==> src/rtl/polylut_argmax_out.sv <==
// Output stage for the polylut_add core: aligns the core's valid, picks the winning class
// with a two-stage signed argmax, and queues results for the host behind a dropping FIFO.
module polylut_argmax_out #(
    parameter int unsigned NUM_CLASSES  = 5,
    parameter int unsigned OUT_BITS     = 5,
    parameter int unsigned CORE_LATENCY = 5,
    parameter int unsigned FIFO_DEPTH   = 4,
    parameter int unsigned CNT_BITS     = 16,
    localparam int unsigned CLS_BITS    = (NUM_CLASSES > 1) ? $clog2(NUM_CLASSES) : 1
) (
    input  logic                            clk,
    input  logic                            rst,
    input  logic                            in_valid,
    input  logic [NUM_CLASSES*OUT_BITS-1:0] M10,
    output logic                            out_valid,
    input  logic                            out_ready,
    output logic [CLS_BITS-1:0]             out_class,
    output logic [OUT_BITS-1:0]             out_score,
    output logic                            overflow,
    output logic [CNT_BITS-1:0]             drop_count
);

    localparam int unsigned NUM_A    = (NUM_CLASSES + 1) / 2;
    localparam int unsigned PTR_BITS = (FIFO_DEPTH > 1) ? $clog2(FIFO_DEPTH) : 1;
    localparam int unsigned OCC_BITS = $clog2(FIFO_DEPTH) + 1;
    localparam int unsigned ENT_BITS = CLS_BITS + OUT_BITS;

    // Valid alignment: the tap is high in the cycle the matching M10 is present.
    logic [CORE_LATENCY-1:0] r_vdly;
    logic                    w_v_al;

    always_ff @(posedge clk) begin
        if (rst) begin
            r_vdly <= '0;
        end else begin
            r_vdly <= (r_vdly << 1) | CORE_LATENCY'(in_valid);
        end
    end

    assign w_v_al = r_vdly[CORE_LATENCY-1];

    logic signed [OUT_BITS-1:0] w_c [NUM_CLASSES];

    always_comb begin
        for (int k = 0; k < int'(NUM_CLASSES); k++) begin
            w_c[k] = M10[k*OUT_BITS +: OUT_BITS];
        end
    end

    // Stage A: pairwise compare; an unpaired last class compares against itself and passes.
    logic [CLS_BITS-1:0]        w_a_idx   [NUM_A];
    logic signed [OUT_BITS-1:0] w_a_score [NUM_A];
    logic [CLS_BITS-1:0]        r_a_idx   [NUM_A];
    logic signed [OUT_BITS-1:0] r_a_score [NUM_A];
    logic                       r_va;

    always_comb begin
        for (int i = 0; i < int'(NUM_A); i++) begin
            int j;
            j = (2 * i + 1 < int'(NUM_CLASSES)) ? 2 * i + 1 : 2 * i;
            w_a_idx[i]   = CLS_BITS'(2 * i);
            w_a_score[i] = w_c[2*i];
            if (w_c[j] > w_c[2*i]) begin
                w_a_idx[i]   = CLS_BITS'(j);
                w_a_score[i] = w_c[j];
            end
        end
    end

    always_ff @(posedge clk) begin
        if (rst) begin
            r_va <= 1'b0;
        end else begin
            r_va <= w_v_al;
        end
    end

    always_ff @(posedge clk) begin
        r_a_idx   <= w_a_idx;
        r_a_score <= w_a_score;
    end

    // Stage B: reduce in index order with strict greater-than so ties keep the lower index.
    logic [CLS_BITS-1:0]        w_b_idx;
    logic signed [OUT_BITS-1:0] w_b_score;
    logic [CLS_BITS-1:0]        r_b_idx;
    logic signed [OUT_BITS-1:0] r_b_score;
    logic                       r_vb;

    always_comb begin
        w_b_idx   = r_a_idx[0];
        w_b_score = r_a_score[0];
        for (int i = 1; i < int'(NUM_A); i++) begin
            if (r_a_score[i] > w_b_score) begin
                w_b_idx   = r_a_idx[i];
                w_b_score = r_a_score[i];
            end
        end
    end

    always_ff @(posedge clk) begin
        if (rst) begin
            r_vb <= 1'b0;
        end else begin
            r_vb <= r_va;
        end
    end

    always_ff @(posedge clk) begin
        r_b_idx   <= w_b_idx;
        r_b_score <= w_b_score;
    end

    // Result FIFO; the core cannot stall, so a push into a full FIFO without a pop is dropped.
    logic [ENT_BITS-1:0] r_mem [FIFO_DEPTH];
    logic [PTR_BITS-1:0] r_wr_ptr;
    logic [PTR_BITS-1:0] r_rd_ptr;
    logic [OCC_BITS-1:0] r_occ;
    logic [OCC_BITS-1:0] w_occ_d;
    logic                r_out_valid;
    logic                r_overflow;
    logic [CNT_BITS-1:0] r_drop_cnt;
    logic                w_full;
    logic                w_pop;
    logic                w_push;
    logic                w_drop;
    logic [ENT_BITS-1:0] w_head;

    assign w_full = (r_occ == OCC_BITS'(FIFO_DEPTH));
    assign w_pop  = r_out_valid & out_ready;
    assign w_push = r_vb & (~w_full | w_pop);
    assign w_drop = r_vb & w_full & ~w_pop;

    always_comb begin
        w_occ_d = r_occ;
        if (w_push && !w_pop) begin
            w_occ_d = r_occ + 1'b1;
        end else if (!w_push && w_pop) begin
            w_occ_d = r_occ - 1'b1;
        end
    end

    always_ff @(posedge clk) begin
        if (rst) begin
            r_wr_ptr    <= '0;
            r_rd_ptr    <= '0;
            r_occ       <= '0;
            r_out_valid <= 1'b0;
            r_overflow  <= 1'b0;
            r_drop_cnt  <= '0;
        end else begin
            if (w_push) begin
                r_wr_ptr <= r_wr_ptr + 1'b1;
            end
            if (w_pop) begin
                r_rd_ptr <= r_rd_ptr + 1'b1;
            end
            r_occ       <= w_occ_d;
            r_out_valid <= (w_occ_d != '0);
            if (w_drop) begin
                r_overflow <= 1'b1;
                if (r_drop_cnt != '1) begin
                    r_drop_cnt <= r_drop_cnt + 1'b1;
                end
            end
        end
    end

    always_ff @(posedge clk) begin
        if (w_push) begin
            r_mem[r_wr_ptr] <= {r_b_idx, r_b_score};
        end
    end

    assign w_head     = r_mem[r_rd_ptr];
    assign out_valid  = r_out_valid;
    assign out_class  = r_out_valid ? w_head[ENT_BITS-1 -: CLS_BITS] : '0;
    assign out_score  = r_out_valid ? w_head[OUT_BITS-1:0] : '0;
    assign overflow   = r_overflow;
    assign drop_count = r_drop_cnt;

endmodule

==> config.mk <==
export PLATFORM = ihp-sg13g2
export DESIGN_NAME = polylut_argmax_out
export DESIGN_NICKNAME = d
export VERILOG_FILES = /design/src/rtl/polylut_argmax_out.sv
export SDC_FILE = /design/constraint.sdc
export NUM_CORES = 1
export LEC_CHECK = 0
export ABC_AREA = 0
export BUFFER_PORTS_ARGS = -buffer_cell sg13g2_buf_2
export CAP_MARGIN = 20
export CORE_MARGIN = 20
export CORE_UTILIZATION = 40
export DETAILED_ROUTE_END_ITERATION = 10
export PLACE_DENSITY = 0.64
export RECOVER_POWER = 25
export REMOVE_ABC_BUFFERS = 1
export SYNTH_ARGS = -nofsm -noshare
export SYNTH_HDL_FRONTEND = slang
export SYNTH_SLANG_ARGS = --single-unit
==> constraint.sdc <==
create_clock -name clk -period 1.4 [get_ports clk]
set_input_delay 0.07 -clock clk [delete_from_list [all_inputs] [get_ports clk]]
set_output_delay 0.07 -clock clk [all_outputs]
set_load 0.005 [all_outputs]
Yosys cells after proc, flatten, opt, wreduce, memory -nomap -nowiden:

Memories as Yosys holds them, arrays and structs flattened. A register that Yosys moved wholly into a read port is not among the register bits.
Index checks and enable logic that the tools add are counted.

* div/mod/pow operators: 0
* multiply operators: 0
* reductions and logical operators: 6
* $lt $le $gt $ge: 4
* $add $sub $neg: 5
* mux-type cells: 15
* bitwise logic cells: 8
* shift operators: 0
* equality and inequality tests: 2

Operators by type and width (number)
* 5-bit 2-to-1 mux: 5
* 5-bit > comparator: 4
* 16-bit by 1-bit adder with 16-bit output (second input constant): 1
* 16-bit inequality test (second input constant): 1
* 3-bit 2-to-1 mux: 4
* 5-bit by 1-bit bitwise OR with 5-bit output: 1
* 2-bit by 1-bit adder with 2-bit output (second input constant): 2
* 1-bit bitwise AND: 4
* 1-bit 2-to-1 mux: 4
* 2-bit 2-to-1 mux: 2
* 3-bit by 1-bit adder with 3-bit output (second input constant): 1
* 3-bit equality test (second input constant): 1
* 3-bit nonzero test: 1
* 3-bit by 1-bit subtractor with 3-bit output (second input constant): 1
* 1-bit logical AND: 2
* 1-bit logical NOT: 2
* 1-bit inverter: 2
* 2-bit AND reduction: 1
* 1-bit bitwise OR: 1

* memory bits (read-only): 0
* output and inout port bits: 26
* register bits: 61
* input bits: 29
* RAM bits: 32
* memories kept: 1
* bits in latches: 0
* logic and storage cells: 57

Memories
* r_mem: depth 4, bits a word 8, read ports 1, clocked after Yosys merged registers in 1, wr ports 1, RTL line 115 `logic [ENT_BITS-1:0] r_mem [FIFO_DEPTH];`

Depth between registers and ports, before layout:

Gate-level depths: netlist of run 1.

* depth after elaboration: 9
* gate-level depth with buffers: 10
* gate-level depth less buffers: 8

Worst setup path after synthesis of run 1:

No wires, ideal clock.

* path type: reg2reg
* start point: register r_a_score[13] in the netlist's numbering
* end point: register r_b_score[1]
* setup time: 0.138 ns
* data arrival time: 1.389 ns
* path slack: -0.128 ns
* period minus slack after synthesis: 1.528 ns
* cell stages (with the launch flop): 11
* required time: 1.262 ns
* buffers on the path: 2
* cell sequence: dfrbpq_1 buf_8 nor2b_1 a221oi_1 a221oi_1 mux2_1 a221oi_1 nand3_1 and2_1 buf_4 a221oi_1

* word-level cells in the longest chain between the ends: 4

RTL lines
* start: declaration: RTL line 54 `logic signed [OUT_BITS-1:0] r_a_score [NUM_A];`
* start signal: assignment: RTL line 80 `r_a_score <= w_a_score;`
* 5-bit > comparator: RTL line 94 `if (r_a_score[i] > w_b_score) begin`
* 5-bit 2-to-1 mux (*): RTL line 94
* 5-bit > comparator: RTL line 94
* 5-bit 2-to-1 mux (*): RTL line 94
* named net w_b_score[1]: RTL line 85 `logic signed [OUT_BITS-1:0] w_b_score;`
* end signal: assignment: RTL line 111 `r_b_score <= w_b_score;`
* end: declaration: RTL line 87 `logic signed [OUT_BITS-1:0] r_b_score;`

The timed path passes the listed nets; every way through them passes the cells marked *.
A chain may end at the register's enable or synchronous reset.

Worst setup path in the final report of run 1:

* start point: register r_a_score[10] in the netlist's numbering
* end point: register r_b_score[1]

The elaborated chain is that of the path after synthesis.

==> flow_summary.json, run 1 <==
{
  "outcome": "finished with violations",
  "violations": "max-fanout violations, negative setup slack",
  "drtPass1Iterations": 4,
  "start_util_pct": 41.90,
  "rows": 36,
  "cts_root_buf": "buf_8",
  "gp_congestion": 0.5190,
  "yosysWarnings": 1,
  "yosysUniqueCellTypes": 34,
  "io_pins": 55,
  "diodes": 0,
  "grt_max_degree": 17,
  "syn_area_mm2": 0.008101,
  "seqCellArea_mm2": 0.004465,
  "antenna_found_initial": 0,
  "clkSinkCount": 91,
  "die_x_um": 182.3,
  "wirelength_um": 12810,
  "end_kind": "flip-flop",
  "drt_iter0_markers": 84,
  "path_clk_slew_ns": 0.03,
  "period_share_pct": 106.8,
  "postLayoutSetupSlackWorst_ns": -0.09487,
  "period_minus_slack_ns": 1.495,
  "hpwl_um": 9693,
  "arrival_ns": 1.65,
  "fin_hold_ws_ns": 0.05772,
  "drtAntennaViolNets": 0,
  "vias": 3328,
  "dr_wl_metal4_um": 277,
  "ir_drop_mv": 5.710,
  "metal3_wirelength_um": 5316,
  "metal4_usage_pct": 0,
  "syn2layout_area_growth_pct": 32.09,
  "multi_input_area_mm2": 0.003320,
  "finalHoldViolations": 0,
  "maxSlewViolCount": 0,
  "tightest_slew_ns": 0.2806,
  "drive_gt1_share_pct": 13.10,
  "drv_fanout": 1,
  "cp_max_fo": 3,
  "final_nets": 667,
  "wl_per_cell_um": 19.98,
  "grt_usage_pct": 5.435,
  "fillCellCount": 1036,
  "postSynthCellCount": 412,
  "grt_setup_unrepaired": "yes",
  "yosys.area.top_type_share_pct": 55.03,
  "cts_buffers": 17,
  "metal2_length_um": 7212,
  "timing.fmax_ghz": 0.6690,
  "grtUsagemetal3_pct": 8.397,
  "grt-ovfl-total": 0,
  "startpoint_type": "flip-flop",
  "p_leak_uw": 0.6096,
  "drcViolationCount": 0,
  "clk_path_buf_depth": 2,
  "synth_area_per_cell_um2": 19.66,
  "grtUsagemetal2_pct": 13.98,
  "setup_violations": 6,
  "core_area_mm2": 0.01933,
  "vias_per_cell": 5.192,
  "synth_seq_cells": 91,
  "dieHeight_um": 182.3,
  "cts_tree": "built",
  "slew_headroom_pct": 88.81,
  "drv_cap": 0,
  "crit_required_ns": 1.55,
  "yosys-top-cells-area": "dfrbpq_1, mux2_1, nor2_1, mux4_1, xor2_1",
  "path_class": "flip-flop to flip-flop",
  "ys_seq_area_share_pct": 55.03,
  "yosysTopAreaCell": "dfrbpq_1",
  "io_buffer_count": 54,
  "dieArea_mm2": 0.03324,
  "fin_skew_ns": 0.003307,
  "h-tree-depth": 4,
  "powerDensity_mw_per_mm2": 657.2,
  "dp_slack_ns": -0.1396,
  "hold_class": "primary input to flip-flop",
  "tapCellCount": 0,
  "grt.busiest_layer": "Metal2",
  "grt_pass1_vias": 3596,
  "grt_pass1_wl_um": 21250,
  "insertion_delay_ns": 0.29
}
-- power breakdown --
| part | internal [µW] | total (µW) | switching (µW) |
|---|---|---|---|
| Clock | 1720 | 2480 | 765 |
| Sequential | 3720 | 3790 | 77.3 |
| Combinational | 421 | 757 | 336 |
-- cell usage after synthesis --
master / count
a21oi_1: 19
inv_2: 1
o21ai_1: 13
a221oi_1: 11
xnor2_1: 6
a22oi_1: 6
or2_1: 5
or3_1: 3
a21o_1: 7
inv_1: 23
nor2_1: 45
dfrbpq_1: 91
buf_2: 1
and3_1: 5
nor4_1: 1
xor2_1: 13
and2_1: 15
mux2_1: 42
mux4_1: 8
nand2b_1: 7
buf_8: 4
nor3_1: 9
nor3_2: 1
buf_4: 1
nand3_1: 18
buf_1: 13
nand2b_2: 3
nor2b_2: 1
mux2_2: 1
and4_1: 1
nand2_1: 18
nand4_1: 3
tiehi: 1
nor2b_1: 16
-- cell type report --
type                            instances  share of cell area [%]
Clock buffer                           17                   7.002
Clock inverter                          5                  0.2543
Inverter                               24                   1.238
Multi-Input combinational cell        277                   31.03
Sequential cell                        91                   41.73
Tie cell                               91                   6.172
Timing Repair Buffer                  136                   12.58
-- flip-flops by register name (all words and copies together) (netlist names), named ones only --
name / cells
r_occ: 3
r_a_score: 15
overflow: 1
r_vb: 1
r_wr_ptr: 2
out_valid: 1
r_rd_ptr: 2
r_mem: 32
r_b_score: 5
r_vdly: 5
r_a_idx: 2
drop_count: 16
r_va: 1
r_b_idx: 3
-- final timing paths --
kind | depth (start not counted) | slack (ns) | to | from
worst max-delay path | 8 | -0.09 | r_b_score[1] | r_a_score[10]
worst min-delay path | 4 | 0.06 | flip-flop | out_ready
worst max register to register | 8 | -0.09 | r_b_score[1] | r_a_score[10]
worst min register to register | 1 | 0.26 | r_va | r_vdly[4]
-- placed cells by master, fill, tap and decap left out, drive strengths merged --
master and count:
nor4 1, and2 15, or2 5, tiehi 91
dlygate4sd3 27, xor2 13, buf 126, nand4 3
mux4 8, mux2 43, nor2b 17, dfrbpq 91
a21o 7, and4 1, or3 3, and3 5
nor2 45, inv 29, nand3 18, xnor2 6
a221oi 11, o21ai 13, nand2 18, nor3 10
a21oi 19, nand2b 10, a22oi 6
-- kinds of logic after synthesis --
| logic type | count (synthesis) | synth area share [%] |
|---|---|---|
| xor gates and xnor gates | 19 | 3.404 |
| buffers and inverters | 43 | 4.255 |
| and+or+nand+nor | 151 | 16.35 |
| AOI/OAI and AO/OA | 56 | 7.455 |
| other | 1 | 0.08959 |
| muxes | 51 | 13.42 |
| DFF | 91 | 55.03 |
-- critical path: stages, from the launching register on --
cell and delay (ns):
dfrbpq_2 0.18, nand2b_2 0.08, a221oi_1 0.08, a221oi_1 0.23, mux2_1 0.22, a221oi_1 0.18
nand3_1 0.13, and2_2 0.12, a221oi_1 0.12
-- per-layer routing --
| metal | part of all wire [%] | vias up |
|---|---|---|
| Metal1 | - | 1854 |
| Metal2 | 56 | 1420 |
| Metal3 | 42 | 54 |
| Metal4 | 2.2 | 0 |
| Metal5 | 0 | - |
-- through the flow --
step	total power, µW	area (µm²)	util (%)	setup TNS (ns)	cells
floorplan	4268	8542	-	-0.7256	483
global placement	4482	9386	48.55	-0.2157	583
detailed placement	4503	9386	48.55	-0.6890	583
CTS	7074	10650	55.06	-0.5268	635
global route	7277	10700	55.35	-1.292	641
finish	7033	10700	55.35	-0.4162	641
-- what timing repair did --
action                                  4_1_cts  5_1_grt
endpoints found under the setup margin        8       37
pin swaps                                    12        5
hold buffers                                 27        0
endpoints found under the hold margin        19        0
resized for setup                             5       10
gates cloned                                  0        0
setup buffers                                 4        6
No activity file was read; power rests on OpenSTA's default activity.
==> run 2: changes to the inputs <==
--- a/config.mk
+++ b/config.mk
@@ -14,6 +14,7 @@
 export PLACE_DENSITY = 0.64
 export RECOVER_POWER = 25
 export REMOVE_ABC_BUFFERS = 1
+export SETUP_SLACK_MARGIN = 0.3
 export SYNTH_ARGS = -nofsm -noshare
 export SYNTH_HDL_FRONTEND = slang
 export SYNTH_SLANG_ARGS = --single-unit
==> flow_summary.json, run 2 (synthesized netlist as in run 1, its figures left out) <==
{
  "grt_pass1_vias": 3649,
  "layout_commonest_cell": "tiehi",
  "tightest_slew_ns": 0.2797,
  "fillCellCount": 1025,
  "final_nets": 694,
  "period_minus_slack_ns": 1.488,
  "final_cell_mix": "tiehi, dfrbpq_1, buf_1",
  "ir_drop_mv": 5.448,
  "timing.fmax_ghz": 0.6719,
  "violations": "max-fanout violations, negative setup slack",
  "powerDensity_mw_per_mm2": 637.1,
  "grtUsagemetal2_pct": 14.76,
  "gp_congestion": 0.5190,
  "dp_slack_ns": -0.1396,
  "diodes": 0,
  "h-tree-depth": 4,
  "grt.busiest_layer": "Metal2",
  "drt_iter0_markers": 134,
  "io_pins": 55,
  "multi_input_area_mm2": 0.003413,
  "p_leak_uw": 0.5873,
  "p_total_uw": 7102,
  "clkSinkCount": 91,
  "grt_pass1_wl_um": 21920,
  "hpwl_um": 9693,
  "cp_top_family": "compound AO/OA/AOI/OAI gates",
  "fin_skew_ns": 0.003224,
  "cts_tree": "built",
  "startpoint_type": "flip-flop",
  "crit_required_ns": 1.55,
  "setup_violations": 6,
  "regMostFlops": "r_mem",
  "drcViolationCount": 0,
  "largest_reg_flops": 32,
  "drive_gt1_share_pct": 19.01,
  "finalHoldViolations": 0,
  "tapCellCount": 0,
  "path_cells": "nand2b_2 > a221oi_1 > a221oi_1 > mux2_1 > a221oi_1 > nand3_1 > and2_2 > a221oi_1",
  "path_class": "flip-flop to flip-flop",
  "slew_headroom_pct": 88.84,
  "insertion_delay_ns": 0.29,
  "cts_buffers": 17,
  "grt_max_degree": 17,
  "place_area_mm2": 0.009386,
  "core_area_mm2": 0.01933,
  "period_share_pct": 106.3,
  "syn2layout_area_growth_pct": 37.60,
  "hold_class": "primary input to flip-flop",
  "cpMostUsedCell": "a221oi_1",
  "cts_root_buf": "buf_8",
  "final_area_mm2": 0.01115,
  "grt_usage_pct": 5.638,
  "critPathMaxStageDelay_ns": 0.22,
  "postLayoutSetupSlackWorst_ns": -0.08840,
  "drtPass1Iterations": 6,
  "clk_path_buf_depth": 2,
  "io_buffer_count": 54,
  "cp_num_buf_inv": 0,
  "drv_cap": 0,
  "seqCellArea_mm2": 0.004474,
  "dieArea_mm2": 0.03324,
  "dieHeight_um": 182.3,
  "antenna_found_initial": 0,
  "metal4_usage_pct": 0,
  "grt_setup_unrepaired": "yes",
  "crit_slowest_cell": "a221oi_1",
  "drtAntennaViolNets": 0,
  "outcome": "finished with violations",
  "end_kind": "flip-flop",
  "vias": 3422,
  "arrival_ns": 1.64,
  "grt-ovfl-total": 0,
  "start_util_pct": 41.90,
  "rows": 36,
  "maxSlewViolCount": 0,
  "grtUsagemetal3_pct": 8.512,
  "wl_per_cell_um": 20.09,
  "cp_max_fo": 3,
  "die_x_um": 182.3,
  "fin_hold_ws_ns": 0.05959,
  "wirelength_um": 13420,
  "vias_per_cell": 5.123,
  "drv_fanout": 1,
  "path_clk_slew_ns": 0.03
}
run 2: path summary, 6_finish.rpt:
| check | to | slack (ns) | cells past startpoint | start |
|---|---|---|---|---|
| setup reg to reg | r_b_score[1] | -0.09 | 8 | r_a_score[10] |
| hold reg to reg | r_va | 0.26 | 1 | r_vdly[4] |
| setup / recovery | r_b_score[1] | -0.09 | 8 | r_a_score[10] |
| hold / removal | r_rd_ptr[1] | 0.06 | 4 | out_ready |
run 2: where the power goes:
group          internal, µW  switching (µW)  total, µW
registers              3720            76.8       3800
clock network          1720             766       2480
logic                   465             357        822
total                  5900            1200       7100
run 2: worst min-delay path: stages:
cell	delay, ns
buf_2	0.07
nand3_1	0.05
xor2_1	0.07
nor2_1	0.04
run 2: metal layers:
layer / part of all wire [%] / wire length, µm / up-vias
Metal1: - / - / 1911
Metal2: 59 / 7857 / 1468
Metal3: 40 / 5368 / 43
Metal4: 1.4 / 194 / 0
Metal5: 0 / 0 / -
run 2: final cells by class:
cell class                 count  share of cell area (%)
clock buffer                  17                   6.722
clock inverter                 5                  0.2441
inverter                      24                   1.188
multi-input combinational    277                   30.62
sequential                    91                   40.14
tie                           91                   5.924
timing repair buffer         163                   15.17
run 2: stage by stage:
stage / setup TNS [ns] / std cells / utilization [%]
floorplan: -0.7256 / 483 / -
global placement: -0.2157 / 583 / 48.55
detailed placement: -0.6890 / 583 / 48.55
CTS: -0.5208 / 659 / 57.00
global route: -1.345 / 668 / 57.66
finish: -0.3991 / 668 / 57.66
run 2: what timing repair did:
item                                    4_1_cts  5_1_grt
pin swaps                                    36       23
resized for setup                            47       21
endpoints found under the hold margin        19        0
endpoints found under the setup margin       63       65
hold buffers                                 27        0
setup buffers                                27        9
==> run 3: changes to the inputs <==
==> constraint.sdc (replaced) <==
create_clock -name clk -period 1.4 [get_ports clk]
set_input_delay 0.07 -clock clk [delete_from_list [all_inputs] [get_ports clk]]
set_output_delay 0.07 -clock clk [all_outputs]
set_load 0.05 [all_outputs]
==> flow_summary.json, run 3 (synthesized netlist as in run 1, its figures left out) <==
{
  "outcome": "finished with violations",
  "violations": "max-fanout violations, negative setup slack",
  "h-tree-depth": 4,
  "finalHoldViolations": 0,
  "syn2layout_area_growth_pct": 39.15,
  "cpMostUsedCell": "a221oi_1",
  "wl_per_cell_um": 20.06,
  "final_area_mm2": 0.01127,
  "grt_pass1_vias": 3647,
  "drtPass1Iterations": 6,
  "start_util_pct": 41.90,
  "dieArea_mm2": 0.03324,
  "cts_root_buf": "buf_8",
  "tapCellCount": 0,
  "drtAntennaViolNets": 0,
  "tightest_slew_ns": 0.2797,
  "gp_congestion": 0.5190,
  "wirelength_um": 13400,
  "largest_reg_flops": 32,
  "drv_fanout": 1,
  "fillCellCount": 1015,
  "multi_input_area_mm2": 0.003413,
  "antenna_found_initial": 0,
  "path_cells": "nand2b_2 > a221oi_1 > a221oi_1 > mux2_1 > a221oi_1 > nand3_1 > and2_2 > a221oi_1",
  "vias_per_cell": 5.120,
  "cts_buffers": 17,
  "grt_max_degree": 17,
  "cp_num_buf_inv": 0,
  "metal4_usage_pct": 0,
  "startpoint_type": "flip-flop",
  "setup_violations": 6,
  "dieHeight_um": 182.3,
  "hold_class": "primary input to flip-flop",
  "timing.fmax_ghz": 0.6720,
  "cp_max_fo": 3,
  "clk_path_buf_depth": 2,
  "critPathMaxStageDelay_ns": 0.22,
  "regMostFlops": "r_mem",
  "drt_iter0_markers": 127,
  "grt_usage_pct": 5.635,
  "holdCritStartpoint": "out_ready",
  "rr_startpoint": "r_a_score[10]",
  "final_nets": 694,
  "io_pins": 55,
  "clkSinkCount": 91,
  "maxSlewViolCount": 0,
  "crit_required_ns": 1.55,
  "layout_commonest_cell": "tiehi",
  "slew_headroom_pct": 88.84,
  "grt.busiest_layer": "Metal2",
  "fin_skew_ns": 0.003208,
  "rows": 36,
  "p_leak_uw": 0.5848,
  "grt_pass1_wl_um": 21920,
  "drv_cap": 0,
  "ir_drop_mv": 5.449,
  "place_area_mm2": 0.009386,
  "hpwl_um": 9693,
  "cp_top_family": "compound AO/OA/AOI/OAI gates",
  "die_x_um": 182.3,
  "drive_gt1_share_pct": 19.31,
  "path_class": "flip-flop to flip-flop",
  "final_cell_mix": "tiehi, dfrbpq_1, buf_1",
  "io_buffer_count": 54,
  "path_clk_slew_ns": 0.03,
  "seqCellArea_mm2": 0.004482,
  "vias": 3420,
  "crit_slowest_cell": "a221oi_1",
  "diodes": 0,
  "postLayoutSetupSlackWorst_ns": -0.08812,
  "grt-ovfl-total": 0,
  "drcViolationCount": 0,
  "grtUsagemetal2_pct": 14.76,
  "powerDensity_mw_per_mm2": 634.9,
  "period_minus_slack_ns": 1.488,
  "core_area_mm2": 0.01933,
  "fin_hold_ws_ns": 0.05935,
  "arrival_ns": 1.64,
  "crit_start": "r_a_score[10]",
  "grt_setup_unrepaired": "yes",
  "period_share_pct": 106.3,
  "grtUsagemetal3_pct": 8.501,
  "end_kind": "flip-flop",
  "cts_tree": "built",
  "insertion_delay_ns": 0.29
}
==> run 3: what timing repair did <==
action | 4_1_cts | 5_1_grt
hold buffers | 27 | 0
resized for setup | 59 | 26
hold endpoints to repair | 19 | 0
endpoints found under the setup margin | 63 | 65
setup buffers | 27 | 9
pin swaps | 36 | 24
==> run 3: final cells by class <==
type	count	area share (%)
clock buffers	17	6.647
clock inverters	5	0.2414
inverters	24	1.175
multi-input cells	277	30.28
flip-flops and latches	91	39.76
tie cells	91	5.859
repair buffers	163	16.05
==> run 3: final timing paths <==
kind	slack [ns]	end	depth (start not counted)
worst max-delay path	-0.09	r_b_score[1]	8
worst min-delay path	0.06	r_rd_ptr[1]	4
worst max register to register	-0.09	r_b_score[1]	8
worst min register to register	0.26	r_va	1
==> run 3: worst reg2reg max path, stage delays in order, from the launching register on <==
cell and delay, ns:
dfrbpq_2 0.19, nand2b_2 0.09, a221oi_1 0.08, a221oi_1 0.22, mux2_1 0.21, a221oi_1 0.18
nand3_1 0.13, and2_2 0.12, a221oi_1 0.12
==> run 3: where the power goes <==
group / switching (µW) / internal (µW)
combinational: 393 / 483
sequential: 77.2 / 3720
clock: 766 / 1720
==> run 3: stage by stage <==
stage / TNS, ns / worst slack [ns] / power, µW / std cells / util [%]
floorplan: -3.880 / -0.2608 / 4301 / 483 / -
global placement: -0.2157 / -0.05742 / 4517 / 583 / 48.55
detailed placement: -0.6890 / -0.1396 / 4538 / 583 / 48.55
CTS: -0.5208 / -0.1110 / 7169 / 659 / 57.34
global route: -1.345 / -0.2548 / 7404 / 668 / 58.31
finish: -0.3950 / -0.08812 / 7157 / 668 / 58.31
==> run 3: layer usage <==
| layer | wire, µm | vias to the layer above |
|---|---|---|
| Metal1 | - | 1911 |
| Metal4 | 191 | 0 |
| Metal3 | 5344 | 45 |
| Metal5 | 0 | - |
| Metal2 | 7863 | 1464 |
